The PDK used here is IHP SG13G2 with a modified .lib file: the timing, capacitance and power values were changed, while the .lef, .gds and wire RC files are unchanged. All results below are for the modified .lib, and differ from what the original PDK gives.

$ cat config.mk
export PLATFORM = ihp-sg13g2
export DESIGN_NAME = ipsxe_floating_point_sqrt_prep_v1_0
export DESIGN_NICKNAME = d
export VERILOG_FILES = /design/src/rtl/ipsxe_floating_point_sqrt_prep_v1_0_pkg.sv /design/src/rtl/ipsxe_floating_point_register_v1_0.sv /design/src/rtl/ipsxe_floating_point_sqrt_prep_v1_0_side_dly.sv /design/src/rtl/ipsxe_floating_point_sqrt_prep_v1_0.sv
export SDC_FILE = /design/constraint.sdc
export NUM_CORES = 1
export LEC_CHECK = 0
export BUFFER_PORTS_ARGS = -buffer_cell sg13g2_buf_2
export CAP_MARGIN = 10
export CORE_ASPECT_RATIO = 0.75
export CORE_UTILIZATION = 58
export CTS_CLUSTER_SIZE = 5
export DETAILED_ROUTE_END_ITERATION = 10
export LIB_FILES = /design/modified/sg13g2_stdcell_typ_1p20V_25C.lib
export PLACE_DENSITY = 0.81
export SKIP_CTS_REPAIR_TIMING = 1
export SYNTH_ARGS = -nofsm -noshare
export SYNTH_HDL_FRONTEND = slang
export SYNTH_SLANG_ARGS = --single-unit
$ cat constraint.sdc
create_clock -name i_clk -period 6 [get_ports i_clk]
set_input_delay 0.9 -clock i_clk [delete_from_list [all_inputs] [get_ports i_clk]]
set_output_delay 0.9 -clock i_clk [all_outputs]
set_load 0.01 [all_outputs]
$ cat src/rtl/ipsxe_floating_point_sqrt_prep_v1_0_pkg.sv
// Shared definitions for the floating-point square-root front end:
// result class encodings plus helpers for the exponent bias and sideband width.
package ipsxe_floating_point_sqrt_prep_v1_0_pkg;

   typedef enum logic [1:0] {
      CLS_NORMAL = 2'd0,
      CLS_ZERO   = 2'd1,
      CLS_INF    = 2'd2,
      CLS_NAN    = 2'd3
   } sqrt_class_e;

   function automatic int sqrt_bias(input int exp_width);
      return (1 << (exp_width - 1)) - 1;
   endfunction

   // Sideband word: {valid, sign, exp, class[1:0], invalid}
   function automatic int sqrt_side_width(input int exp_width);
      return exp_width + 5;
   endfunction

endpackage

$ cat src/rtl/ipsxe_floating_point_register_v1_0.sv
// Generic enabled pipeline register with synchronous active-low clear.
module ipsxe_floating_point_register_v1_0 #(
   parameter int WIDTH = 8
) (
   input  logic             i_clk,
   input  logic             i_rst_n,
   input  logic             i_aclken,
   input  logic [WIDTH-1:0] i_d,
   output logic [WIDTH-1:0] o_q
);

   logic [WIDTH-1:0] r_q;

   always_ff @(posedge i_clk) begin
      if (!i_rst_n)
         r_q <= '0;
      else if (i_aclken)
         r_q <= i_d;
   end

   assign o_q = r_q;

endmodule

$ cat src/rtl/ipsxe_floating_point_sqrt_prep_v1_0_side_dly.sv
// Sideband delay line; reset clears every tap so no stale valid survives a reset.
module ipsxe_floating_point_sqrt_side_dly_v1_0 #(
   parameter int WIDTH = 16,
   parameter int DEPTH = 4
) (
   input  logic             i_clk,
   input  logic             i_rst_n,
   input  logic             i_aclken,
   input  logic [WIDTH-1:0] i_d,
   output logic [WIDTH-1:0] o_q
);

   generate
      if (DEPTH == 0) begin : g_wire
         assign o_q = i_d;
      end else begin : g_pipe
         logic [WIDTH-1:0] r_pipe [DEPTH];

         always_ff @(posedge i_clk) begin
            if (!i_rst_n) begin
               for (int k = 0; k < DEPTH; k++)
                  r_pipe[k] <= '0;
            end else if (i_aclken) begin
               r_pipe[0] <= i_d;
               for (int k = 1; k < DEPTH; k++)
                  r_pipe[k] <= r_pipe[k-1];
            end
         end

         assign o_q = r_pipe[DEPTH-1];
      end
   endgenerate

endmodule

$ cat src/rtl/ipsxe_floating_point_sqrt_prep_v1_0.sv
// Square-root front end: classify, normalise subnormals, fix exponent parity,
// emit the radicand and a delayed sideband (sign/exponent/class) for the back end.
module ipsxe_floating_point_sqrt_prep_v1_0
   import ipsxe_floating_point_sqrt_prep_v1_0_pkg::*;
#(
   parameter int EXP_WIDTH     = 11,
   parameter int MANTISSA_SIZE = 52,
   parameter int BINARY_SIZE   = 106,
   parameter int SIDE_DELAY    = 56
) (
   input  logic                               i_clk,
   input  logic                               i_rst_n,
   input  logic                               i_aclken,
   input  logic                               i_valid,
   input  logic [EXP_WIDTH+MANTISSA_SIZE:0]   i_a,
   output logic [BINARY_SIZE-1:0]             o_radicand,
   output logic                               o_rad_valid,
   output logic                               o_side_valid,
   output logic                               o_side_sign,
   output logic [EXP_WIDTH-1:0]               o_side_exp,
   output logic [1:0]                         o_side_class,
   output logic                               o_side_invalid
);

   localparam int W   = 1 + EXP_WIDTH + MANTISSA_SIZE;
   localparam int SW  = sqrt_side_width(EXP_WIDTH);
   localparam int LZW = $clog2(MANTISSA_SIZE + 1);
   localparam int EW  = EXP_WIDTH + 2;
   localparam logic signed [EW-1:0]  BIAS_S = EW'(sqrt_bias(EXP_WIDTH));
   localparam logic        [LZW-1:0] LZ_ONE = LZW'(1);

   function automatic logic [LZW-1:0] f_lzc(input logic [MANTISSA_SIZE-1:0] v);
      logic found;
      f_lzc = '0;
      found = 1'b0;
      for (int k = MANTISSA_SIZE - 1; k >= 0; k--) begin
         if (!found) begin
            if (v[k]) found = 1'b1;
            else      f_lzc = f_lzc + LZ_ONE;
         end
      end
   endfunction

   logic                     w_s1_valid;
   logic [W-1:0]             w_s1_a;
   logic                     w_sign;
   logic [EXP_WIDTH-1:0]     w_exp;
   logic [MANTISSA_SIZE-1:0] w_frac;
   logic                     w_exp_zero, w_exp_ones, w_frac_zero;
   logic [LZW-1:0]           w_lz;
   logic [MANTISSA_SIZE:0]   w_sig;
   logic signed [EW-1:0]     w_e_eff, w_e_sum;
   logic [BINARY_SIZE-1:0]   w_rad;
   logic [EXP_WIDTH-1:0]     w_exp_out;
   logic                     w_sign_out, w_invalid;
   sqrt_class_e              w_class;
   logic [SW-1:0]            w_side_d, w_side_s2, w_side_out;

   ipsxe_floating_point_register_v1_0 #(.WIDTH(W + 1)) u_s1 (
      .i_clk(i_clk), .i_rst_n(i_rst_n), .i_aclken(i_aclken),
      .i_d({i_valid, i_a}), .o_q({w_s1_valid, w_s1_a})
   );

   assign {w_sign, w_exp, w_frac} = w_s1_a;
   assign w_exp_zero  = (w_exp == '0);
   assign w_exp_ones  = (w_exp == '1);
   assign w_frac_zero = (w_frac == '0);
   assign w_lz        = f_lzc(w_frac);

   always_comb begin
      w_class   = CLS_NORMAL;
      w_invalid = 1'b0;
      if (w_exp_ones && !w_frac_zero) begin
         w_class = CLS_NAN;
      end else if (w_sign && !(w_exp_zero && w_frac_zero)) begin
         w_class   = CLS_NAN;
         w_invalid = 1'b1;
      end else if (w_exp_ones) begin
         w_class = CLS_INF;
      end else if (w_exp_zero && w_frac_zero) begin
         w_class = CLS_ZERO;
      end
   end

   // Subnormals are left-justified so the hidden-bit position is always set.
   always_comb begin
      if (w_exp_zero) begin
         w_sig   = ({1'b0, w_frac} << w_lz) << 1;
         w_e_eff = EW'(0) - {{(EW - LZW){1'b0}}, w_lz};
      end else begin
         w_sig   = {1'b1, w_frac};
         w_e_eff = {2'b00, w_exp};
      end
   end

   assign w_e_sum = w_e_eff + BIAS_S;

   // Even E_eff means the unbiased exponent is odd: shift one extra place.
   always_comb begin
      w_rad      = '0;
      w_exp_out  = EXP_WIDTH'(w_e_sum >>> 1);
      w_sign_out = 1'b0;
      case (w_class)
         CLS_NORMAL: begin
            if (!w_e_eff[0]) w_rad = {w_sig, {(MANTISSA_SIZE + 1){1'b0}}};
            else             w_rad = {1'b0, w_sig, {MANTISSA_SIZE{1'b0}}};
         end
         CLS_ZERO: begin
            w_exp_out  = '0;
            w_sign_out = w_sign;
         end
         default: w_exp_out = '1;
      endcase
   end

   assign w_side_d = {w_s1_valid, w_sign_out, w_exp_out, w_class, w_invalid};

   ipsxe_floating_point_register_v1_0 #(.WIDTH(BINARY_SIZE + 1)) u_s2_rad (
      .i_clk(i_clk), .i_rst_n(i_rst_n), .i_aclken(i_aclken),
      .i_d({w_s1_valid, w_rad}), .o_q({o_rad_valid, o_radicand})
   );

   ipsxe_floating_point_register_v1_0 #(.WIDTH(SW)) u_s2_side (
      .i_clk(i_clk), .i_rst_n(i_rst_n), .i_aclken(i_aclken),
      .i_d(w_side_d), .o_q(w_side_s2)
   );

   ipsxe_floating_point_sqrt_side_dly_v1_0 #(.WIDTH(SW), .DEPTH(SIDE_DELAY)) u_side_dly (
      .i_clk(i_clk), .i_rst_n(i_rst_n), .i_aclken(i_aclken),
      .i_d(w_side_s2), .o_q(w_side_out)
   );

   assign {o_side_valid, o_side_sign, o_side_exp, o_side_class, o_side_invalid} = w_side_out;

endmodule
$ cat ihp-sg13g2_excerpts/config.mk
# From ihp-sg13g2/config.mk (excerpt)
# The design's config.mk overrides what is set with ?=.
export DONT_USE_CELLS += \
sg13g2_lgcp_1 \
sg13g2_sighold \
sg13g2_slgcp_1 \
sg13g2_dfrbp_2
export MIN_ROUTING_LAYER    ?= Metal2
export MAX_ROUTING_LAYER    ?= Metal5
$ cat ihp-sg13g2_excerpts/tech.lef
# From ihp-sg13g2/lef/sg13g2_tech.lef (excerpt)
LAYER Metal1
  TYPE ROUTING ;
  DIRECTION HORIZONTAL ;
  PITCH 0.42 ;
  WIDTH 0.16 ;
END Metal1
LAYER Metal2
  TYPE ROUTING ;
  DIRECTION VERTICAL ;
  PITCH 0.48 ;
  WIDTH 0.20 ;
END Metal2
LAYER Metal3
  TYPE ROUTING ;
  DIRECTION HORIZONTAL ;
  PITCH 0.42 ;
  WIDTH 0.20 ;
END Metal3
LAYER Metal4
  TYPE ROUTING ;
  DIRECTION VERTICAL ;
  PITCH 0.48 ;
  WIDTH 0.20 ;
END Metal4
LAYER Metal5
  TYPE ROUTING ;
  DIRECTION HORIZONTAL ;
  PITCH 0.42 ;
  WIDTH 0.20 ;
END Metal5
# From ihp-sg13g2/lef/sg13g2_stdcell.lef (excerpt)
SITE CoreSite
  CLASS CORE ;
  SIZE 0.48 BY 3.78 ;
END CoreSite
$ cat ihp-sg13g2_excerpts/setRC.tcl
# From ihp-sg13g2/setRC.tcl (excerpt)
# kohm/um and pF/um, for estimates until the routed wires are extracted.
set_layer_rc -layer Metal2 -resistance 2.53519E-03 -capacitance 1.69121E-04
set_layer_rc -layer Metal3 -resistance 1.54329E-03 -capacitance 1.82832E-04
set_layer_rc -layer Metal4 -resistance 6.31424E-04 -capacitance 1.66454E-04
set_layer_rc -layer Metal5 -resistance 6.84051E-04 -capacitance 8.57431E-05
set_wire_rc -signal -resistance 2.07259E-03 -capacitance 1.73072E-04
set_wire_rc -clock -resistance 2.48603E-03 -capacitance 1.44812E-04
$ cat ihp-sg13g2_excerpts/modified/cells.lib
/* Modified .lib (not the original IHP SG13G2 values) */
/* Excerpt of the modified library that the flow read. Cells: for some kinds of gate, the type with
   the most instances after synthesis (run 1). Some cells of the worst setup path after synthesis
   (run 1) are included. Some of that path's arcs have their delay table, with only the index points
   near the path's slews and loads. Where several tables fit an arc's edges, the slowest sets its
   delay; tables that set no delay on this path are left out. The other tables are samples, cut to
   their first index points. Everything else is left out. */
/* /design/modified/sg13g2_stdcell_typ_1p20V_25C.lib (modified) */
library (sg13g2_stdcell_typ_1p20V_25C) {
  delay_model : table_lookup;
  capacitive_load_unit (1,pf);
  leakage_power_unit : "1pW";
  time_unit : "1ns";
  voltage_unit : "1V";
  nom_voltage : 1.2;
  power_lut_template (POWER_7x7ds1) {
    variable_1 : input_transition_time;
    variable_2 : total_output_net_capacitance;
  }
  lu_table_template (TIMING_DELAY_7x7ds1) {
    variable_1 : input_net_transition;
    variable_2 : total_output_net_capacitance;
  }
  power_lut_template (passive_POWER_7x1ds1) {
    variable_1 : input_transition_time;
  }
  cell (sg13g2_a21oi_1) {
    area : 9.072;
    cell_leakage_power : 206.059;
    pin (Y) {
      direction : "output";
      function : "!((A1*A2)+B1)";
      internal_power () {
        related_pin : "B1";
        rise_power (POWER_7x7ds1) {
          index_1 ("0.0186, 0.0966");
          index_2 ("0.001, 0.0234, 0.039");
          values ( \
            "0.00233707, 0.00280336, 0.00276035", \
            "0.00227512, 0.00254401, 0.00259406" \
          );
        }
      }
    }
    pin (A1) {
      direction : "input";
      capacitance : 0.00286322;
      rise_capacitance : 0.00283662;
      fall_capacitance : 0.00288982;
    }
    pin (A2) {
      direction : "input";
      capacitance : 0.00289702;
      rise_capacitance : 0.00294103;
      fall_capacitance : 0.002853;
    }
    pin (B1) {
      direction : "input";
      capacitance : 0.00273438;
      rise_capacitance : 0.00280136;
      fall_capacitance : 0.0026674;
    }
  }
  cell (sg13g2_a221oi_1) {
    area : 14.5152;
    pin (Y) {
      direction : "output";
      function : "!((A1*A2)+(B1*B2)+C1)";
      timing () {
        related_pin : "B1";
        timing_sense : negative_unate;
        timing_type : combinational;
        when : "(A1 * !A2 * B2 * !C1)";
        cell_rise (TIMING_DELAY_7x7ds1) {
          index_1 ("0.0186, 0.0966");
          index_2 ("0.001, 0.0234");
          values ( \
            "0.102116, 0.316968", \
            "0.130652, 0.348767" \
          );
        }
      }
    }
    pin (A1) {
      direction : "input";
      capacitance : 0.00281822;
      rise_capacitance : 0.00279419;
      fall_capacitance : 0.00284226;
    }
    pin (A2) {
      direction : "input";
      capacitance : 0.00285235;
      rise_capacitance : 0.00289822;
      fall_capacitance : 0.00280648;
    }
    pin (B1) {
      direction : "input";
      capacitance : 0.0027783;
      rise_capacitance : 0.0027704;
      fall_capacitance : 0.00278621;
    }
    pin (B2) {
      direction : "input";
      capacitance : 0.00286956;
      rise_capacitance : 0.00293099;
      fall_capacitance : 0.00280814;
    }
    pin (C1) {
      direction : "input";
      capacitance : 0.0027131;
      rise_capacitance : 0.0027867;
      fall_capacitance : 0.00263951;
    }
  }
  cell (sg13g2_and2_1) {
    area : 9.072;
    cell_leakage_power : 251.826;
    pin (X) {
      direction : "output";
      function : "(A*B)";
      timing () {
        related_pin : "A";
        timing_sense : positive_unate;
        timing_type : combinational;
        cell_fall (TIMING_DELAY_7x7ds1) {
          index_1 ("0.0186, 0.0966, 0.174");
          index_2 ("0.001, 0.0234");
          values ( \
            "0.0529977, 0.10556", \
            "0.0845412, 0.138414", \
            "0.104202, 0.159581" \
          );
        }
      }
    }
    pin (A) {
      direction : "input";
      capacitance : 0.00284767;
      rise_capacitance : 0.00284969;
      fall_capacitance : 0.00284563;
    }
    pin (B) {
      direction : "input";
      capacitance : 0.00284045;
      rise_capacitance : 0.00290024;
      fall_capacitance : 0.00278067;
    }
  }
  cell (sg13g2_buf_1) {
    area : 7.2576;
    cell_leakage_power : 184.229;
    pin (X) {
      direction : "output";
      function : "A";
    }
    pin (A) {
      direction : "input";
      capacitance : 0.00201442;
      rise_capacitance : 0.00204053;
      fall_capacitance : 0.0019883;
    }
  }
  cell (sg13g2_buf_8) {
    area : 23.5872;
    pin (X) {
      direction : "output";
      function : "A";
      timing () {
        related_pin : "A";
        timing_sense : positive_unate;
        timing_type : combinational;
        cell_rise (TIMING_DELAY_7x7ds1) {
          index_1 ("0.0186, 0.0966, 0.174, 0.3294, 0.6408");
          index_2 ("0.001, 0.1872");
          values ( \
            "0.0648097, 0.149305", \
            "0.108667, 0.194526", \
            "0.1372, 0.225337", \
            "0.178459, 0.271773", \
            "0.235345, 0.339744" \
          );
        }
      }
    }
    pin (A) {
      direction : "input";
      capacitance : 0.00762354;
      rise_capacitance : 0.00775088;
      fall_capacitance : 0.00749622;
    }
  }
  cell (sg13g2_dfrbpq_1) {
    area : 48.9888;
    cell_leakage_power : 735.143;
    pin (Q) {
      direction : "output";
      function : "IQ";
      timing () {
        related_pin : "CLK";
        timing_sense : non_unate;
        timing_type : rising_edge;
        cell_fall (TIMING_DELAY_7x7ds1) {
          index_1 ("0.0186, 0.0966");
          index_2 ("0.001, 0.0234");
          values ( \
            "0.128057, 0.173568", \
            "0.159272, 0.204888" \
          );
        }
      }
    }
    pin (CLK) {
      direction : "input";
      capacitance : 0.00254811;
      rise_capacitance : 0.0027318;
      fall_capacitance : 0.00233379;
      internal_power () {
        rise_power (passive_POWER_7x1ds1) {
          index_1 ("0.0186, 0.0966");
          values ( \
            "0.013919, 0.0134322" \
          );
        }
      }
    }
    pin (D) {
      direction : "input";
      capacitance : 0.00130605;
      rise_capacitance : 0.00129677;
      fall_capacitance : 0.00131534;
    }
    pin (RESET_B) {
      direction : "input";
      capacitance : 0.00467973;
      rise_capacitance : 0.00468886;
      fall_capacitance : 0.00467211;
    }
    ff (IQ,IQN) {
      clear : "RESET_B'";
      clocked_on : "CLK";
      next_state : "D";
    }
  }
  cell (sg13g2_inv_1) {
    area : 5.4432;
    cell_leakage_power : 121.596;
    pin (Y) {
      direction : "output";
      function : "!(A)";
      timing () {
        related_pin : "A";
        timing_sense : negative_unate;
        timing_type : combinational;
        cell_rise (TIMING_DELAY_7x7ds1) {
          index_1 ("0.0186, 0.0966");
          index_2 ("0.001, 0.0234");
          values ( \
            "0.0193308, 0.0798031", \
            "0.0374434, 0.119736" \
          );
        }
      }
    }
    pin (A) {
      direction : "input";
      capacitance : 0.00335492;
      rise_capacitance : 0.00341546;
      fall_capacitance : 0.00329438;
    }
  }
  cell (sg13g2_mux2_1) {
    area : 18.144;
    cell_leakage_power : 293.143;
    pin (X) {
      direction : "output";
      function : "(!S*A0)+(S*A1)";
      timing () {
        related_pin : "S";
        timing_sense : negative_unate;
        timing_type : combinational;
        when : "(A0 * !A1)";
        cell_fall (TIMING_DELAY_7x7ds1) {
          index_1 ("0.0186, 0.0966, 0.174");
          index_2 ("0.001, 0.0234");
          values ( \
            "0.102569, 0.151466", \
            "0.127274, 0.176118", \
            "0.143017, 0.191773" \
          );
        }
      }
    }
    pin (A0) {
      direction : "input";
      capacitance : 0.0030308;
      rise_capacitance : 0.00307708;
      fall_capacitance : 0.00298451;
    }
    pin (A1) {
      direction : "input";
      capacitance : 0.00314422;
      rise_capacitance : 0.00319032;
      fall_capacitance : 0.00309813;
    }
    pin (S) {
      direction : "input";
      capacitance : 0.00550484;
      rise_capacitance : 0.00555528;
      fall_capacitance : 0.00545439;
    }
  }
  cell (sg13g2_nand2_1) {
    area : 7.2576;
    cell_leakage_power : 138.93;
    pin (Y) {
      direction : "output";
      function : "!(A*B)";
      timing () {
        related_pin : "A";
        timing_sense : negative_unate;
        timing_type : combinational;
        cell_rise (TIMING_DELAY_7x7ds1) {
          index_1 ("0.0186, 0.0966");
          index_2 ("0.001, 0.0234, 0.039");
          values ( \
            "0.0190831, 0.0729627, 0.109281", \
            "0.0367127, 0.108791, 0.146404" \
          );
        }
      }
      internal_power () {
        related_pin : "B";
        rise_power (POWER_7x7ds1) {
          index_1 ("0.0186, 0.0966, 0.174");
          index_2 ("0.001, 0.0234");
          values ( \
            "0.00226342, 0.00243461", \
            "0.00208641, 0.00227666", \
            "0.0022214, 0.0022051" \
          );
        }
      }
    }
    pin (A) {
      direction : "input";
      capacitance : 0.00354969;
      rise_capacitance : 0.003601;
      fall_capacitance : 0.00349839;
    }
    pin (B) {
      direction : "input";
      capacitance : 0.00366309;
      rise_capacitance : 0.00380812;
      fall_capacitance : 0.00351805;
    }
  }
  cell (sg13g2_nor2_1) {
    area : 7.2576;
    cell_leakage_power : 131.848;
    pin (Y) {
      direction : "output";
      function : "!(A+B)";
    }
    pin (A) {
      direction : "input";
      capacitance : 0.00377044;
      rise_capacitance : 0.0037351;
      fall_capacitance : 0.00380578;
    }
    pin (B) {
      direction : "input";
      capacitance : 0.00361963;
      rise_capacitance : 0.00371103;
      fall_capacitance : 0.00352822;
    }
  }
  cell (sg13g2_nor4_2) {
    area : 21.7728;
    pin (Y) {
      direction : "output";
      function : "!(A+B+C+D)";
      timing () {
        related_pin : "D";
        timing_sense : negative_unate;
        timing_type : combinational;
        cell_rise (TIMING_DELAY_7x7ds1) {
          index_1 ("0.0186, 0.0966");
          index_2 ("0.001, 0.0468");
          values ( \
            "0.0691151, 0.377305", \
            "0.0960563, 0.405739" \
          );
        }
      }
    }
    pin (A) {
      direction : "input";
      capacitance : 0.00714101;
      rise_capacitance : 0.00705851;
      fall_capacitance : 0.0072235;
    }
    pin (B) {
      direction : "input";
      capacitance : 0.00708928;
      rise_capacitance : 0.00706776;
      fall_capacitance : 0.00711078;
    }
    pin (C) {
      direction : "input";
      capacitance : 0.00703335;
      rise_capacitance : 0.00706819;
      fall_capacitance : 0.00699852;
    }
    pin (D) {
      direction : "input";
      capacitance : 0.00686212;
      rise_capacitance : 0.00709116;
      fall_capacitance : 0.00663308;
    }
  }
  cell (sg13g2_o21ai_1) {
    area : 9.072;
    cell_leakage_power : 236.817;
    pin (Y) {
      direction : "output";
      function : "!((A1+A2)*B1)";
      timing () {
        related_pin : "A2";
        timing_sense : negative_unate;
        timing_type : combinational;
        cell_rise (TIMING_DELAY_7x7ds1) {
          index_1 ("0.0186, 0.0966");
          index_2 ("0.001, 0.0234, 0.039");
          values ( \
            "0.0561444, 0.207709, 0.310787", \
            "0.0843815, 0.241912, 0.345327" \
          );
        }
      }
    }
    pin (A1) {
      direction : "input";
      capacitance : 0.00293325;
      rise_capacitance : 0.00301384;
      fall_capacitance : 0.00285266;
    }
    pin (A2) {
      direction : "input";
      capacitance : 0.00290632;
      rise_capacitance : 0.00306896;
      fall_capacitance : 0.00274368;
    }
    pin (B1) {
      direction : "input";
      capacitance : 0.00279238;
      rise_capacitance : 0.00287067;
      fall_capacitance : 0.00271409;
    }
  }
  cell (sg13g2_or2_1) {
    area : 9.072;
    cell_leakage_power : 156.257;
    pin (X) {
      direction : "output";
      function : "(A+B)";
    }
    pin (A) {
      direction : "input";
      capacitance : 0.00251812;
      rise_capacitance : 0.00250849;
      fall_capacitance : 0.00252775;
    }
    pin (B) {
      direction : "input";
      capacitance : 0.00234306;
      rise_capacitance : 0.00239594;
      fall_capacitance : 0.00229018;
    }
  }
  cell (sg13g2_or4_1) {
    area : 14.5152;
    pin (X) {
      direction : "output";
      function : "(A+B+C+D)";
      timing () {
        related_pin : "B";
        timing_sense : positive_unate;
        timing_type : combinational;
        cell_fall (TIMING_DELAY_7x7ds1) {
          index_1 ("0.0186, 0.0966, 0.174");
          index_2 ("0.001, 0.0234");
          values ( \
            "0.199458, 0.295084", \
            "0.228636, 0.324435", \
            "0.250423, 0.346893" \
          );
        }
      }
    }
    pin (A) {
      direction : "input";
      capacitance : 0.00263961;
      rise_capacitance : 0.00265304;
      fall_capacitance : 0.00262617;
    }
    pin (B) {
      direction : "input";
      capacitance : 0.00254709;
      rise_capacitance : 0.0025829;
      fall_capacitance : 0.0025113;
    }
    pin (C) {
      direction : "input";
      capacitance : 0.00251368;
      rise_capacitance : 0.00256568;
      fall_capacitance : 0.00246169;
    }
    pin (D) {
      direction : "input";
      capacitance : 0.00242994;
      rise_capacitance : 0.0025363;
      fall_capacitance : 0.00232357;
    }
  }
  cell (sg13g2_tiehi) {
    area : 7.2576;
    cell_leakage_power : 66.776;
    pin (L_HI) {
      direction : "output";
      function : "1";
    }
  }
  cell (sg13g2_xnor2_1) {
    area : 14.5152;
    cell_leakage_power : 222.034;
    pin (Y) {
      direction : "output";
      function : "!(A^B)";
      timing () {
        related_pin : "A";
        timing_sense : non_unate;
        timing_type : combinational;
        cell_rise (TIMING_DELAY_7x7ds1) {
          index_1 ("0.0186, 0.0966, 0.174");
          index_2 ("0.001, 0.0234, 0.039");
          values ( \
            "0.0603797, 0.206921, 0.306745", \
            "0.090951, 0.242627, 0.342856", \
            "0.109942, 0.273467, 0.374562" \
          );
        }
      }
    }
    pin (A) {
      direction : "input";
      capacitance : 0.0069148;
      rise_capacitance : 0.00695563;
      fall_capacitance : 0.00687398;
    }
    pin (B) {
      direction : "input";
      capacitance : 0.00625862;
      rise_capacitance : 0.00628482;
      fall_capacitance : 0.00623242;
    }
  }
}
Results with the modified .lib:
After elaboration in Yosys (flattened, before gate mapping)
Memories as Yosys holds them, arrays and structs flattened.
Index checks and enable logic that the tools add are counted.

word-level totals
  RAM bits = 896
  input bits = 68
  flip-flop bits (word level) = 188
  ROM bits = 0
  output and inout port bits = 123
  logic and storage cells = 400
  latch bits = 0
  memories kept = 1

memory list
  memory                    depth  width  read ports  clocked after Yosys merged registers in  wr ports  line                                                RTL
  u_side_dly.g_pipe.r_pipe  56     16     56          0                                        56        ipsxe_floating_point_sqrt_prep_v1_0_side_dly.sv:17  logic [WIDTH-1:0] r_pipe [DEPTH];

operators by class
  multipliers = 0
  divide/modulo/power cells = 0
  shift-type cells = 1
  multiplexer cells = 276
  bitwise gates (word level) = 56
  reduce and logical (&&, ||, !) cells = 8
  equality and inequality tests = 2
  magnitude comparators = 0
  add/sub/neg operators = 53

operators with widths
  operator                  number
  $mux W16                  56
  $mux W6                   102
  $add A6 B1 Y6 const B     51
  $mux W106                 2
  $mux W1                   110
  $or A1 B1 Y1              56
  $mux W53                  1
  $logic_not A52 Y1         1
  $shl A52 B6 Y52           1
  $pmux W11 S2              1
  $add A12 B11 Y12 const B  1
  $mux W12                  1
  $eq A11 B11 Y1 const B    1
  $logic_not A11 Y1         1
  $sub A1 B6 Y7 const A     1
  $mux W2                   3
  $logic_and A1 B1 Y1       3
  $eq A2 B1 Y1 const B      1
  $logic_not A1 Y1          2
  $logic_not A2 Y1          1

Depth between registers and ports, before layout
Gate-level depths: netlist (run 1).

  depth in word-level cells = 158
  mapped depth = 31
  mapped depth without buffers = 18

Modules after synthesis
Synthesis (run 1) repeated with hierarchy kept, for this count alone.

second synthesis, totals
  cell total of the unflattened synthesis = 4874
  area, all modules = 104416.1 um^2

by module, submodules not included
  module                                          area an instance (um^2)  seq. area each (um^2)  times used  cells an instance
  ipsxe_floating_point_sqrt_side_dly_v1_0         74631.7                  43894.0                1           2899
  ipsxe_floating_point_sqrt_prep_v1_0             14418.2                  0.0                    1           1366
  ipsxe_floating_point_register_v1_0 (u_s2_rad)   8681.9                   5241.8                 1           346
  ipsxe_floating_point_register_v1_0 (u_s1)       5332.5                   3184.3                 1           210
  ipsxe_floating_point_register_v1_0 (u_s2_side)  1351.7                   783.8                  1           53

Worst setup path before layout (run 1)
Ideal clock, no wire load.

  path type = reg-to-reg
  start point = register u_s1.r_q[49] (netlist: u_s1.o_q[49])
  end point = register u_s2_side.r_q[8] (netlist: u_s2_side.o_q[8])
  library setup time = 0.105 ns
  buffers on the path = 13
  cell stages (with the launch flop) = 32
  required time = 5.895 ns
  arrival = 3.774 ns
  clock period less this slack = 3.879 ns
  slack = 2.121 ns
  path through = dfrbpq_1 buf_16 or4_1 buf_4 nor4_2 a21oi_2 buf_8 a21o_1 a221oi_1 buf_8 a21oi_2 buf_8 mux2_1 buf_4 a21o_1 buf_4 mux2_1 buf_2 and4_1 buf_8 and2_1 buf_4 a21o_1 buf_8 nor3_1 mux2_1 or4_1 buf_4 nor3_2 buf_8 mux2_1 o21ai_1

between the ends
  longest elaborated chain between the ends = 153
  elaborated cells between the ends (all ways) = 215
  classes of those cells = add/sub: 51; eq/ne: 1; mux: 156; reduce/logical: 7

ends and longest elaborated chain
  item                      line                                        RTL
  start: declaration        ipsxe_floating_point_register_v1_0.sv:12    logic [WIDTH-1:0] r_q;
  start signal: assignment  ipsxe_floating_point_register_v1_0.sv:18    r_q <= i_d;
  $mux W6                   ipsxe_floating_point_sqrt_prep_v1_0.sv:38   if (v[k]) found = 1'b1;
  $mux W6                   ipsxe_floating_point_sqrt_prep_v1_0.sv:37   if (!found) begin
  $add A6 B1 Y6             ipsxe_floating_point_sqrt_prep_v1_0.sv:39   else f_lzc = f_lzc + LZ_ONE;
  $mux W6                   ipsxe_floating_point_sqrt_prep_v1_0.sv:38
  $mux W6                   ipsxe_floating_point_sqrt_prep_v1_0.sv:37
  $add A6 B1 Y6             ipsxe_floating_point_sqrt_prep_v1_0.sv:39
  $mux W6                   ipsxe_floating_point_sqrt_prep_v1_0.sv:38
  $mux W6                   ipsxe_floating_point_sqrt_prep_v1_0.sv:37
  (+137 left out)           -
  $mux W6                   ipsxe_floating_point_sqrt_prep_v1_0.sv:37
  $add A6 B1 Y6             ipsxe_floating_point_sqrt_prep_v1_0.sv:39
  $mux W6                   ipsxe_floating_point_sqrt_prep_v1_0.sv:38
  $mux W6                   ipsxe_floating_point_sqrt_prep_v1_0.sv:37
  $sub A1 B6 Y7             ipsxe_floating_point_sqrt_prep_v1_0.sv:89   w_e_eff = EW'(0) - {{(EW - LZW){1'b0}}, w_lz};
  $mux W12                  ipsxe_floating_point_sqrt_prep_v1_0.sv:87   if (w_exp_zero) begin
  $add A12 B11 Y12          ipsxe_floating_point_sqrt_prep_v1_0.sv:96   assign w_e_sum = w_e_eff + BIAS_S;
  $pmux W11 S2 (*)          ipsxe_floating_point_sqrt_prep_v1_0.sv:103  case (w_class)
  end signal: assignment    ipsxe_floating_point_register_v1_0.sv:18
  end: declaration          ipsxe_floating_point_register_v1_0.sv:12

Every way passes the cells marked *; elsewhere a longest branch is shown, timed or not.
A chain may end at the register's enable or synchronous reset.

Final worst setup path (run 1)
  start point = register u_s1.r_q[50] (netlist: u_s1.o_q[50])
  end point = register u_s2_rad.r_q[72] (netlist: u_s2_rad.o_q[72])

between the ends
  longest elaborated chain between the ends = 156
  elaborated cells between the ends (all ways) = 220
  classes of those cells = add/sub: 51; shift: 1; mux: 161; reduce/logical: 7

ends and longest elaborated chain
  item                                              line                                                                                  RTL
  $mux W6                                           ipsxe_floating_point_sqrt_prep_v1_0.sv:38
  $mux W6                                           ipsxe_floating_point_sqrt_prep_v1_0.sv:37
  $add A6 B1 Y6                                     ipsxe_floating_point_sqrt_prep_v1_0.sv:39
  $mux W6                                           ipsxe_floating_point_sqrt_prep_v1_0.sv:38
  $mux W6                                           ipsxe_floating_point_sqrt_prep_v1_0.sv:37
  $add A6 B1 Y6                                     ipsxe_floating_point_sqrt_prep_v1_0.sv:39
  $mux W6                                           ipsxe_floating_point_sqrt_prep_v1_0.sv:38
  $mux W6                                           ipsxe_floating_point_sqrt_prep_v1_0.sv:37
  (+140 left out)                                   -
  $mux W6                                           ipsxe_floating_point_sqrt_prep_v1_0.sv:37
  $add A6 B1 Y6                                     ipsxe_floating_point_sqrt_prep_v1_0.sv:39
  $mux W6                                           ipsxe_floating_point_sqrt_prep_v1_0.sv:38
  $mux W6                                           ipsxe_floating_point_sqrt_prep_v1_0.sv:37
  $shl A52 B6 Y52 or $sub A1 B6 Y7 (tied branches)  ipsxe_floating_point_sqrt_prep_v1_0.sv:88, ipsxe_floating_point_sqrt_prep_v1_0.sv:89
  $mux W53 or $mux W12 (tied branches)              ipsxe_floating_point_sqrt_prep_v1_0.sv:87
  $mux W106                                         ipsxe_floating_point_sqrt_prep_v1_0.sv:105                                            if (!w_e_eff[0]) w_rad = {w_sig, {(MANTISSA_SIZE + 1){1'b0}}};
  $mux W106 (*)                                     ipsxe_floating_point_sqrt_prep_v1_0.sv:103
  end signal: assignment                            ipsxe_floating_point_register_v1_0.sv:18
  end: declaration                                  ipsxe_floating_point_register_v1_0.sv:12

Marked as above.

Use of the excerpt's cells after synthesis (run 1)
cells by type
  cell type         number  area of all instances (um^2)
  nand2_1           1120    8128.5
  a21oi_1           1078    9779.6
  dfrbpq_1          1031    50507.5
  buf_1             533     3868.3
  o21ai_1           138     1251.9
  nor2_1            130     943.5
  mux2_1            85      1542.2
  inv_1             68      370.1
  a221oi_1          59      856.4
  and2_1            34      308.4
  buf_8             31      731.2
  or2_1             18      163.3
  or4_1             9       130.6
  xnor2_1           9       130.6
  nor4_2            4       87.1
  tiehi             1       7.3
  other types (25)  1409    14365.6
  total             5757    93172.2

Slew, load and delay along the worst setup path after synthesis (run 1)
Ideal clock, no wire load.

launch
  path type = reg-to-reg
  launch clock arrival = 0.0000 ns

arc by arc
  cell type      arc       edge in and out  input transition (ns)  load (pF)  arc delay (ns)
  dfrbpq_1       CLK to Q  rise to fall     0.0000                 0.0149     0.1489
  buf_16         A to X    fall to fall     0.0452                 0.0298     0.0938
  or4_1          B to X    fall to fall     0.0260                 0.0032     0.2114
  buf_4          A to X    fall to fall     0.0468                 0.0184     0.1022
  nor4_2         D to Y    fall to rise     0.0347                 0.0145     0.1654
  a21oi_2        A2 to Y   rise to fall     0.2047                 0.0075     0.1171
  buf_8          A to X    fall to fall     0.0675                 0.0255     0.1103
  a21o_1         A1 to X   fall to fall     0.0310                 0.0028     0.1090
  a221oi_1       B1 to Y   fall to rise     0.0302                 0.0078     0.1712
  buf_8          A to X    rise to rise     0.1784                 0.0207     0.1477
  a21oi_2        A1 to Y   rise to fall     0.0365                 0.0075     0.0607
  buf_8          A to X    fall to fall     0.0477                 0.0288     0.1006
  (+8 left out)  -         -                -                      -          -
  and2_1         A to X    fall to fall     0.0305                 0.0032     0.0629
  buf_4          A to X    fall to fall     0.0232                 0.0153     0.0865
  a21o_1         A2 to X   fall to fall     0.0313                 0.0075     0.1331
  buf_8          A to X    fall to fall     0.0438                 0.0426     0.1041
  nor3_1         B to Y    fall to rise     0.0372                 0.0056     0.1309
  mux2_1         S to X    rise to fall     0.1221                 0.0060     0.1434
  or4_1          B to X    fall to fall     0.0330                 0.0032     0.2140
  buf_4          A to X    fall to fall     0.0469                 0.0239     0.1067
  nor3_2         B to Y    fall to rise     0.0393                 0.0078     0.1127
  buf_8          A to X    rise to rise     0.1078                 0.0305     0.1264
  mux2_1         S to X    rise to fall     0.0378                 0.0027     0.1124
  o21ai_1        A2 to Y   fall to rise     0.0275                 0.0013     0.0614

end of the path
  arrival = 3.7740 ns
  required time = 5.8954 ns
  slack = 2.1215 ns

Results with the modified .lib:
==> results of run 1 <==
==> sequential cells by signal, summed over array words and instances, names as in the netlist <==
name and cells:
u_side_dly.g_pipe.r_pipe 896, u_s2_rad.o_q 54, u_s1.o_q 65, u_s2_side.o_q 16
==> final cells by class <==
| class | count | area (µm²) | share of cell area |
|---|---|---|---|
| inverter | 69 | 377 | 0.00333 |
| tie | 1083 | 7860 | 0.0693 |
| clock buffer | 273 | 12300 | 0.109 |
| timing repair buffer | 757 | 5760 | 0.0507 |
| multi-input combinational | 4010 | 36700 | 0.323 |
| sequential | 1031 | 50500 | 0.445 |
==> cell families after synthesis <==
kind of cell           after synthesis
buffers and inverters              714
XOR/XNOR                            13
other                                2
AO/OA/AOI/OAI                     1418
multiplexers                       108
flip-flops                        1031
AND/OR/NAND/NOR                   2471
==> routing by layer <==
| metal | vias up | wire length [µm] | global-route usage |
|---|---|---|---|
| Metal3 | 1272 | 71400 | 0.174 |
| Metal1 | 21600 | - | - |
| Metal4 | 119 | 8000 | 0.00620 |
| Metal2 | 18400 | 87300 | 0.272 |
| Metal5 | - | 1840 | 0.00287 |
==> stage by stage <==
| step | power (µW) | hold WS, ns | utilization |
|---|---|---|---|
| finish | 24300 | 0.232 | 0.714 |
| global route | 24700 | 0.184 | 0.714 |
| CTS | 24300 | 0.210 | 0.714 |
| detailed placement | 13400 | 0.232 | 0.636 |
| global placement | 13400 | 0.227 | 0.636 |
| floorplan | 13200 | 0.236 | - |
==> placed cells by master, fill, tap and decap left out, types with 3 or more instances in the layout <==
cell / synthesis / final
a21o_1: 64 / 64
a21oi_1: 1078 / 1078
a21oi_2: 8 / 8
a221oi_1: 59 / 59
a22oi_1: 70 / 70
and2_1: 34 / 34
and3_1: 10 / 10
and4_1: 4 / 4
buf_1: 533 / 613
buf_16: 3 / 271
buf_2: 49 / 145
dfrbpq_1: 1031 / 1031
inv_1: 68 / 68
mux2_1: 85 / 85
mux4_1: 22 / 22
nand2_1: 1120 / 1120
nand2b_1: 992 / 992
nand3_1: 54 / 54
nand3b_1: 12 / 12
nand4_1: 19 / 19
nor2_1: 130 / 130
nor2_2: 3 / 3
nor2b_1: 5 / 5
nor3_1: 26 / 26
nor3_2: 6 / 6
nor4_1: 18 / 18
nor4_2: 4 / 4
o21ai_1: 138 / 138
or2_1: 18 / 18
or3_1: 6 / 6
or4_1: 9 / 9
tiehi: 1 / 1031
tielo: 1 / 52
xnor2_1: 9 / 9
xor2_1: 4 / 4
==> power groups by stage <==
| stage | logic, µW | clock network (µW) | registers [µW] |
|---|---|---|---|
| after CTS | 1410 | 11000 | 11900 |
| after global routing | 1570 | 11300 | 11900 |
| after detailed placement | 1400 | 0 | 12000 |
| after global placement | 1370 | 0 | 12000 |
| after floorplan | 1230 | 0 | 12000 |
| final | 1470 | 10900 | 11900 |
==> path summary, 6_finish.rpt <==
kind / cells past startpoint / slack, ns / startpoint / endpoint
max reg2reg: 21 / 0.49 / u_s1.o_q[50]$_SDFFE_PN0P_ / u_s2_rad.o_q[72]$_SDFFE_PN0P_
min reg2reg: 2 / 0.23 / u_s2_rad.o_q[59]$_SDFFE_PN0P_ / u_s2_rad.o_q[59]$_SDFFE_PN0P_
min: 2 / 0.23 / u_s2_rad.o_q[59]$_SDFFE_PN0P_ / u_s2_rad.o_q[59]$_SDFFE_PN0P_
max: 21 / 0.49 / u_s1.o_q[50]$_SDFFE_PN0P_ / u_s2_rad.o_q[72]$_SDFFE_PN0P_
==> critical path, stage by stage, from the launching register on <==
cell,delay [ns]
dfrbpq_1,0.20
inv_1,0.10
a221oi_1,0.52
a21oi_2,0.23
a21o_1,0.17
a221oi_1,0.61
a21oi_1,0.43
and2_1,0.14
a221oi_1,0.25
a21oi_2,0.20
buf_1,0.19
a21oi_2,0.17
mux2_1,0.19
buf_1,0.19
a21oi_1,0.47
buf_1,0.31
mux2_1,0.21
a221oi_1,0.29
or2_1,0.19
a221oi_1,0.13
a21oi_1,0.14
a21o_1,0.10
==> key figures, run 1 <==
Finish
  • Filler instances: between 6k and 7k
  • Design area: 114000 µm²
  • Share of cells above drive strength 1: 0.0612
  • Non-filler instance count after layout: slightly above 7k
  • Area grow syn2layout: 21.8%
  • Nets: 7276
  • Diodes inserted: 0

Clock network
  • Reg clk slew, reported paths: 0.03 ns
  • CTS root buffer: buf_16
  • CTS sink cnt: 1031
  • CTS tree: built
  • Num CTS Buffers: approximately 260
  • Htree depth: 5
  • Worst-case clock buffer depth: 4
  • Clock latency on the worst-skew pair: slightly below 0.5 ns

Timing
  • Fin Clk Skew: roughly 0.021 ns
  • Final worst path period share: 0.918
  • Final Hold Vio Count: 0
  • Slew @ Worst Pin: 0.767 ns
  • Max-slew violations: 0
  • Min cycle time layout: between 5 and 6 ns
  • Final WS setup: 0.490 ns
  • Fmax achieved: 182 MHz
  • RSZ-0062 raised after global routing: no
  • Final setup violation count: 0
  • Max-fanout violation count: 1
  • Slew headroom: 0.694
  • Setup tns final: 0 ns

Logic synthesis
  • Synth top cells by count: 1120 x nand2_1, 1078 x a21oi_1, 1031 x dfrbpq_1
  • Top cell type by total area after synthesis: dfrbpq_1
  • Yosys warnings: 2
  • Mapped Area: 93200 µm²
  • Top-count cell post-synth: nand2_1
  • Largest family of logic cells by synthesized area: simple AND/OR/NAND/NOR gates
  • Cells after Synth: about 5.8k
  • Simple-gate share of the synthesized area: 0.220
  • Compound-Gate Fraction of Synth Area: 0.146
  • Sequential share of the synthesized area: 0.542
  • Synth top area share: 0.542
  • Avg Cell Area, Syn: 16.2 µm²
  • Distinct cells, synth: just over 40
  • Synth top area cells: dfrbpq_1 54%, a21oi_1 10%, nand2b_1 9.7%
  • #FFs+latches synth: 1031
  • Mux cell area share after synthesis: 0.0258
  • Ys flop type: dfrbpq_1
  • XOR/XNOR Fraction of Synth Area: 0.00203

Status
  • Status: finished with violations
  • Failing checks: fanout limit

Die
  • Total die area: roughly 190000 µm²
  • Row count: between 90 and 100
  • IO Pins: 191
  • Core Area: 159000 µm²
  • Tap cells: 0
  • Die Y-Extent: 382 µm
  • Chip width: 498 µm
  • Initial Util: 0.586

Global route
  • Number of global-route vias before repair: 41.7k
  • Initial antenna violation count: 0
  • GRT overflow: 0
  • Largest net degree at the start of global routing: 17
  • First-pass GRT wire length: 268000 µm
  • Total track usage: 0.111

Worst setup path
  • Crit Path Class: flip-flop to flip-flop
  • Critical Path Fanout Max: 8
  • Startpoint Class: flip-flop
  • CP required: 6.39 ns
  • Crit end category: flip-flop
  • Arr. time, crit path: about 6 ns

Routing
  • Antenna-violating nets left: 0
  • Via count: 41.4k
  • Final WL: 168000 µm
  • Number of DRC markers in iteration 0: about 2.6k
  • Post-route DRC: 0
  • Vias/cell: 5.73
  • DRT Pass-1 Iters: 7
  • DR WL/cell: 23.3 µm

Power and ir drop
  • P_int: 21000 µW
  • Clk pwr share: 0.450
  • NetSw: 3290 µW
  • Max IR drop VDD: 6440 µV
  • Logic pwr share: 0.061
  • Power per cell area: 214 nW/µm²
  • Sequential Power Share: 0.490
  • Switching power share of the total: 0.135
  • Static leakage: 4.76 µW

Min path
  • Worst Hold Class: flip-flop to flip-flop

Placed design
  • Place WS: 0.695 ns
  • Final HPWL from detailed placement: 122000 µm
  • Cells after DPL: around 7.0k
  • RD Place Congestion: roughly 0.63
  • Placed cell areas: slightly above 100000 µm²
  • Buffers on Ports: 138

Job
  • Max capacitance violation total: 0
Note: power is estimated with default switching activity, not from simulation.
==> run 2, diff against run 1 <==
--- a/config.mk
+++ b/config.mk
@@ -5,6 +5,7 @@
 export SDC_FILE = /design/constraint.sdc
 export NUM_CORES = 1
 export LEC_CHECK = 0
+export ABC_AREA = 1
 export BUFFER_PORTS_ARGS = -buffer_cell sg13g2_buf_2
 export CAP_MARGIN = 10
 export CORE_ASPECT_RATIO = 0.75
@@ -12,7 +13,7 @@
 export CTS_CLUSTER_SIZE = 5
 export DETAILED_ROUTE_END_ITERATION = 10
 export LIB_FILES = /design/modified/sg13g2_stdcell_typ_1p20V_25C.lib
-export PLACE_DENSITY = 0.81
+export PLACE_DENSITY = 0.82
 export SKIP_CTS_REPAIR_TIMING = 1
 export SYNTH_ARGS = -nofsm -noshare
 export SYNTH_HDL_FRONTEND = slang
Results with the modified .lib:
==> run 2 against run 1 <==
The flow finishes with violations (fanout limit, setup timing). Core utilization rose by 5.1 points. Count of clock-buffer cells in the layout did not move. Sequential share of layout area rose by 2.8 points. Register-to-register slack got worse by 1.8 ns. Power barely moved. Global-route usage rose by 2.1 points. Wire length rose by 5.7%. Final cell count fell by 4.5%. Sequential power barely moved. Critical path depth rose by 58. Critical path type unchanged.
==> key figures, run 2 <==
Worst setup path
  • Critical Path Fanout Max: 8 (unchanged)
  • Crit Path Class: flip-flop to flip-flop
  • Startpoint Class: flip-flop
  • R2R Setup Slk: -1.35 ns (-1.84 ns)
  • CP peak stage delay: 0.19 ns (-0.42 ns)
  • Critical path's slowest cell: o21ai_1
  • Crit end category: flip-flop
  • CP most frequent cell: nand2_2
  • CP required: 6.37 ns (-0.02 ns)
  • Arr. time, crit path: 7.72 ns (+1.82 ns)

Routing
  • DRT Pass-1 Iters: 5 (-2)
  • Vias/cell: 5.79 (+1.1%)
  • Routed wl Metal4: 12300 µm (+54%)
  • Antenna-violating nets left: 0 (unchanged)
  • Final WL: 178000 µm (+5.7%)
  • Wl on Metal2: 96500 µm (+11%)
  • Post-route DRC: 0 (unchanged)
  • Number of DRC markers in iteration 0: 2864 (+8.8%)
  • Via count: 39.9k (-3.5%)
  • Metal3 wire length: 68800 µm (-3.6%)
  • DR WL/cell: 25.8 µm (+11%)

Die
  • Die Y-Extent: 361 µm (-5.4%)
  • Total die area: 170000 µm² (-11%)
  • Core Area: 140000 µm² (-12%)
  • Chip width: 470 µm (-5.5%)
  • Tap cells: 0 (unchanged)
  • Row count: 85 (-6.6%)
  • IO Pins: 191 (unchanged)
  • Initial Util: 0.590 (+0.00391)

Timing
  • Final worst path period share: 1.22 (+0.306)
  • Fin Clk Skew: 0.0194 ns (-0.00181 ns)
  • Slew headroom: 0.793 (+0.0989)
  • Min cycle time layout: 7.35 ns (+1.84 ns)
  • Max-fanout violation count: 1 (unchanged)
  • Max-slew violations: 0 (unchanged)
  • Fmax achieved: 136 MHz (-25%)
  • Final Hold Vio Count: 0 (unchanged)
  • Slew @ Worst Pin: 0.519 ns (-0.248 ns)
  • RSZ-0062 raised after global routing: yes
  • Final setup violation count: 69 (+69)
  • Final WS setup: -1.35 ns (-1.84 ns)
  • Setup tns final: -84.68 ns (-84.68 ns)

Logic synthesis
  • Top-count cell post-synth: nand2_1
  • Distinct cells, synth: 30 (-27%)
  • Yosys warnings: 2 (unchanged)
  • Synth top cells by count: 1455 x nand2_1, 1104 x o21ai_1, 1031 x dfrbpq_1
  • Ys flop type: dfrbpq_1
  • Avg Cell Area, Syn: 16.1 µm² (-0.37%)
  • Synth top area share: 0.613 (+0.0707)
  • Cells after Synth: 5112 (-11%)
  • Mapped Area: 82400 µm² (-12%)
  • #FFs+latches synth: 1031 (unchanged)
  • Top cell type by total area after synthesis: dfrbpq_1
  • Sequential share of the synthesized area: 0.613 (+0.0707)
  • Synth top area cells: dfrbpq_1 61%, nand2_1 13%, o21ai_1 12%

Global route
  • First-pass GRT wire length: 277000 µm (+3.4%)
  • Total track usage: 0.132 (+0.0208)
  • GRT overflow: 0 (unchanged)
  • Initial antenna violation count: 0 (unchanged)
  • Largest net degree at the start of global routing: 17 (unchanged)
  • Number of global-route vias before repair: 39.8k (-4.7%)

Power and ir drop
  • Power per cell area: 227 nW/µm² (+6.2%)
  • Logic pwr share: 0.059 (-0.002)
  • Sequential Power Share: 0.488 (-0.002)
  • Static leakage: 4.04 µW (-15%)
  • Clk pwr share: 0.452 (+0.002)
  • P_int: 21000 µW (-0.19%)
  • Max IR drop VDD: 6700 µV (+4.1%)
  • Switching power share of the total: 0.137 (+0.00203)
  • NetSw: 3340 µW (+1.5%)

Finish
  • Filler instances: 5080 (-26%)
  • Max FFs per register: 896 (unchanged)
  • Most common cell after layout, fill and taps aside: nand2_1
  • Largest reg by FF count: u_side_dly.g_pipe.r_pipe
  • Design area: 107000 µm² (-5.8%)
  • Area of the multi-input gates: 25400 µm² (-31%)
  • Register Area: 50500 µm² (about the same)
  • Area grow syn2layout: 29.7%
  • Commonest cells after routing, fill and taps aside: 1430 x nand2_1, 1104 x o21ai_1, 1031 x tiehi
  • Share of cells above drive strength 1: 0.0890 (+0.0278)
  • Diodes inserted: 0 (unchanged)
  • Non-filler instance count after layout: 6896 (-4.5%)
  • Nets: 6949 (-4.5%)

Job
  • Max capacitance violation total: 0 (unchanged)

Clock network
  • CTS root buffer: buf_16
  • Clock latency on the worst-skew pair: 0.48 ns (about the same)
  • CTS tree: built
  • Worst-case clock buffer depth: 4 (unchanged)
  • Reg clk slew, reported paths: 0.02 ns (about the same)
  • CTS sink cnt: 1031 (unchanged)
  • Num CTS Buffers: 256 (unchanged)
  • Htree depth: 5 (unchanged)

Placed design
  • Buffers on Ports: 138 (unchanged)
  • Final HPWL from detailed placement: 113000 µm (-7.3%)
  • Placed cell areas: 94200 µm² (-6.9%)
  • Cells after DPL: 6605 (-5.0%)
  • RD Place Congestion: 0.551 (-13%)

Status
  • Failing checks: fanout limit, setup timing
  • Status: finished with violations

Min path
  • Worst Hold Class: flip-flop to flip-flop
## run 2: cell count changes after synthesis, sizes merged, moves of 83 or more
cell	previous run	this run
nand2	1120	1495
inv	69	636
nor2	133	9
o21ai	138	1104
buf	645	395
mux2	86	3
a21oi	1086	4
nand2b	992	31
nand3	54	319
## run 2: metal layers
metal   part of all wire  global-route usage  vias up
Metal3              0.39               0.185     1944
Metal2              0.54               0.352    18400
Metal5            0.0028            0.000677        -
Metal4             0.069             0.00765       41
Metal1                 -                   -    19500
## run 2: final timing paths
kind                                                        from                                              to  cells past startpoint
setup reg to reg                       u_s1.o_q[50]$_SDFFE_PN0P_                   u_s2_rad.o_q[63]$_SDFFE_PN0P_                     79
setup / recovery                       u_s1.o_q[50]$_SDFFE_PN0P_                   u_s2_rad.o_q[63]$_SDFFE_PN0P_                     79
hold / removal    u_side_dly.g_pipe.r_pipe[1][287]$_SDFFCE_PN0P_  u_side_dly.g_pipe.r_pipe[1][303]$_SDFFCE_PN0P_                      2
hold reg to reg   u_side_dly.g_pipe.r_pipe[1][287]$_SDFFCE_PN0P_  u_side_dly.g_pipe.r_pipe[1][303]$_SDFFCE_PN0P_                      2
## run 2: kinds of logic (layout without fill, tap and decap cells)
group                  Yosys count  in the layout  share of synthesized area
other                            2           1083                   0.000176
flip-flops                    1031           1031                      0.613
XOR/XNOR                         2              2                   0.000352
buffers and inverters         1031           1734                     0.0798
multiplexers                     3              3                   0.000660
AND/OR/NAND/NOR               1904           1904                      0.179
AO/OA/AOI/OAI                 1139           1139                      0.127
## run 2: layout make-up
type	instances	area share
sequential	1031	0.473
clock buffer	273	0.115
multi-input combinational	3048	0.238
timing repair buffer	825	0.0673
tie	1083	0.0735
inverter	636	0.0333
## run 2: critical path, delay by kind of cell (launching register included)
family | cells | cell delay [ns]
DFF | 1 | 0.17
buffers and inverters | 13 | 1.21
AOI/OAI and AO/OA | 13 | 1.84
and+or+nand+nor | 53 | 4.04
## run 2: power by group through the flow
stage / logic, µW / clock network (µW) / registers (µW)
after detailed placement: 1330 / 0 / 12000
after global placement: 1310 / 0 / 12000
after floorplan: 900 / 0 / 12000
final: 1440 / 11000 / 11900
after CTS: 1350 / 11000 / 11900
after global routing: 1550 / 11300 / 11900
## run 2: through the flow
step | setup WS, ns | hold WS, ns | util | total power [µW]
4_1_cts | -1.41 | 0.215 | 0.762 | 24200
2_1_floorplan | -0.901 | 0.221 | - | 12900
3_5_place_dp | -1.26 | 0.233 | 0.674 | 13300
6_report | -1.35 | 0.236 | 0.765 | 24300
3_3_place_gp | -0.667 | 0.228 | 0.674 | 13300
5_1_grt | -1.97 | 0.207 | 0.765 | 24700
==> run 3, diff against run 2 <==
--- a/config.mk
+++ b/config.mk
@@ -13,8 +13,9 @@
 export CTS_CLUSTER_SIZE = 5
 export DETAILED_ROUTE_END_ITERATION = 10
 export LIB_FILES = /design/modified/sg13g2_stdcell_typ_1p20V_25C.lib
-export PLACE_DENSITY = 0.82
+export PLACE_DENSITY = 0.8
 export SKIP_CTS_REPAIR_TIMING = 1
 export SYNTH_ARGS = -nofsm -noshare
 export SYNTH_HDL_FRONTEND = slang
+export SYNTH_HIERARCHICAL = 1
 export SYNTH_SLANG_ARGS = --single-unit
Results with the modified .lib:
==> run 3 against run 2 <==
The run still ends with fanout limit, setup timing unresolved. Via count is 19% higher. Power is 3.6% higher. Critical path depth is 4 higher. Worst hold slack worse by 0.015 ns. Clock power hardly changed.
==> key figures, run 3 <==
Status
  • Status: finished with violations
  • Failing checks: fanout limit, setup timing

Die
  • IO Pins: 191 (unchanged)
  • Initial Util: 0.586 (-0.00355)
  • Total die area: 231000 µm² (+36%)
  • Core Area: 196000 µm² (+40%)
  • Die Y-Extent: 421 µm (+16%)
  • Chip width: 549 µm (+17%)
  • Tap cells: 0 (unchanged)
  • Row count: 101 (+19%)

Global route
  • GRT overflow: 0 (unchanged)
  • First-pass GRT wire length: 297000 µm (+7.1%)
  • Total track usage: 0.101 (-0.0317)
  • Largest net degree at the start of global routing: 17 (unchanged)
  • Initial antenna violation count: 0 (unchanged)
  • Number of global-route vias before repair: 47.9k (+20%)

Power and ir drop
  • Logic pwr share: 0.062 (+0.003)
  • Power per cell area: 200 nW/µm² (-12%)
  • Static leakage: 6.73 µW (+67%)
  • Power Total: 25200 µW (+3.6%)
  • NetSw: 3450 µW (+3.2%)
  • Clk pwr share: 0.440 (-0.012)
  • Switching power share of the total: 0.137 (-0.000447)
  • P_int: 21700 µW (+3.6%)
  • Sequential Power Share: 0.498 (+0.010)
  • Max IR drop VDD: 5890 µV (-12%)

Logic synthesis
  • XOR/XNOR Fraction of Synth Area: 0.000379 (+0.0000265)
  • Top cell type by total area after synthesis: dfrbpq_1
  • Mapped Area: 115000 µm² (+39%)
  • Distinct cells, synth: 33 (+10%)
  • Synth top area share: 0.462 (-0.151)
  • Ys flop type: dfrbpq_1
  • Synth top area cells: dfrbpq_1 46%, buf_16 17%, nand3_1 16%
  • Top-count cell post-synth: nand3_1
  • #FFs+latches synth: 1084 (+5.1%)
  • Cells after Synth: 6660 (+30%)
  • Yosys warnings: 7 (+5)
  • Compound-Gate Fraction of Synth Area: 0.0174 (-0.109)
  • Largest family of logic cells by synthesized area: simple AND/OR/NAND/NOR gates
  • Sequential share of the synthesized area: 0.462 (-0.151)
  • Synth top cells by count: 1993 x nand3_1, 1846 x nand2_1, 1084 x dfrbpq_1
  • Avg Cell Area, Syn: 17.3 µm² (+7.1%)
  • Simple-gate share of the synthesized area: 0.311 (+0.131)
  • Mux cell area share after synthesis: 0.00110 (+0.000444)

Timing
  • Fmax achieved: 135 MHz (-1.0%)
  • Final Hold Vio Count: 0 (unchanged)
  • Min cycle time layout: 7.42 ns (+0.0773 ns)
  • Max-fanout violation count: 1 (unchanged)
  • Fin Clk Skew: 0.0309 ns (+0.0114 ns)
  • Final setup violation count: 69 (unchanged)
  • Max-slew violations: 0 (unchanged)
  • RSZ-0062 raised after global routing: yes
  • WHS: 0.222 ns (-0.0147 ns)
  • Slew @ Worst Pin: 0.408 ns (-0.111 ns)
  • Final worst path period share: 1.24 (+0.0129)
  • Final WS setup: -1.42 ns (-0.0773 ns)
  • Slew headroom: 0.837 (+0.0444)

Worst setup path
  • Critical Path Stages: 83 (+5.1%)
  • Crit Path Class: flip-flop to flip-flop
  • Reg2reg path depth: 83 (+5.1%)
  • Critical path's slowest cell: o21ai_1
  • Crit end category: flip-flop
  • R2R Path End: u_s2_rad/o_q[88]$_SDFFE_PN0P_
  • R2R Path Start: u_s1/o_q[50]$_SDFFE_PN0P_
  • CP required: 6.39 ns (+0.02 ns)
  • Startpoint Class: flip-flop
  • CP Buf/Inv Count: 14 (+1)
  • R2R Setup Slk: -1.42 ns (-0.08 ns)
  • Arr. time, crit path: 7.82 ns (+0.10 ns)
  • CP peak stage delay: 0.20 ns (about the same)
  • Critical Path Fanout Max: 5 (-3)
  • CP most frequent cell: nand2_2
  • CP top delay family: simple AND/OR/NAND/NOR gates
  • Critical Path Start: u_s1/o_q[50]$_SDFFE_PN0P_

Placed design
  • Buffers on Ports: 190 (+38%)
  • Place WS: -1.24 ns (+0.0189 ns)
  • RD Place Congestion: 0.575 (+4.5%)
  • Placed cell areas: 112000 µm² (+19%)
  • Final HPWL from detailed placement: 136000 µm (+20%)

Clock network
  • Reg clk slew, reported paths: 0.03 ns (about the same)
  • CTS sink cnt: 1084 (+5.1%)
  • Htree depth: 5 (unchanged)
  • CTS tree: built
  • Num CTS Buffers: 266 (+3.9%)
  • Worst-case clock buffer depth: 4 (unchanged)
  • Clock latency on the worst-skew pair: 0.51 ns (+0.03 ns)
  • CTS root buffer: buf_16

Min path
  • Worst Hold Class: flip-flop to flip-flop
  • Hold path start: u_side_dly/g_pipe.r_pipe[52][15]$_SDFFCE_PN0P_
  • Worst Hold Depth: 2 (unchanged)
  • WHS Endpoint: u_side_dly/g_pipe.r_pipe[53][15]$_SDFFCE_PN0P_

Finish
  • Most common cell after layout, fill and taps aside: nand3_1
  • Commonest cells after routing, fill and taps aside: 1993 x nand3_1, 1755 x nand2_1, 1084 x tiehi
  • Area grow syn2layout: 9.38%
  • Largest reg by FF count: u_side_dly/g_pipe.r_pipe
  • Diodes inserted: 0 (unchanged)
  • Design area: 126000 µm² (+18%)
  • Share of cells above drive strength 1: 0.105 (+0.0164)
  • Max FFs per register: 896 (unchanged)
  • Nets: 8837 (+27%)

Routing
  • Post-route DRC: 0 (unchanged)
  • Antenna-violating nets left: 0 (unchanged)
  • Vias/cell: 5.43 (-6.3%)
  • DRT Pass-1 Iters: 5 (unchanged)
  • DR WL/cell: 21.0 µm (-19%)
  • Via count: 47.7k (+19%)
  • Number of DRC markers in iteration 0: 2753 (-3.9%)
  • Final WL: 184000 µm (+3.4%)

Job
  • Max capacitance violation total: 0 (unchanged)
## run 3: per-stage QoR
step,TNS [ns],util,instances
2_1_floorplan,-37.95,-,7791
3_3_place_gp,-35.49,0.572,8444
3_5_place_dp,-73.95,0.572,8444
4_1_cts,-76.78,0.636,8724
5_1_grt,-129.58,0.641,8781
6_report,-88.35,0.641,8781
## run 3: cell type report
type / count / area, µm²
multi-input cells: 4459 / 38300
clock buffers: 280 / 12400
flip-flops and latches: 1084 / 53100
tie cells: 1136 / 8240
inverters: 564 / 3270
fillers: 9627 / 70300
repair buffers: 1258 / 10400
## run 3: worst min-delay path, cell delays in order (launching register included)
cell	delay (ns)
dfrbpq_1	0.15
nand3_1	0.04
nand2_1	0.04
## run 3: how the worst max path moves through the flow
| stage | to |
|---|---|
| after CTS | u_s2_side/o_q[11]$_SDFFE_PN0P_ |
| final | u_s2_rad/o_q[88]$_SDFFE_PN0P_ |
| after detailed placement | u_s2_rad/o_q[97]$_SDFFE_PN0P_ |
| after global placement | u_s2_rad/o_q[98]$_SDFFE_PN0P_ |
| after global routing | u_s2_rad/o_q[91]$_SDFFE_PN0P_ |
| after floorplan | u_s2_side/o_q[12]$_SDFFE_PN0P_ |
## run 3: power by group through the flow
| stage | clock, µW | sequential, µW | combinational, µW |
|---|---|---|---|
| after CTS | 11100 | 12500 | 1450 |
| after detailed placement | 0 | 12600 | 1440 |
| after global placement | 0 | 12600 | 1420 |
| after global routing | 11400 | 12500 | 1710 |
| after floorplan | 0 | 12600 | 1670 |
| final | 11100 | 12500 | 1560 |
## run 3: routing by layer
metal	vias to the layer above	global-route usage	wire [µm]
Metal3	1251	0.160	79800
Metal5	-	0	191
Metal1	25600	-	-
Metal4	31	0.00267	7050
Metal2	20800	0.248	97100
## run 3: cell families after synthesis
group | Yosys count
flip-flops | 1084
AO/OA/AOI/OAI | 209
XOR/XNOR | 3
buffers and inverters | 1112
multiplexers | 7
other | 5
AND/OR/NAND/NOR | 4240
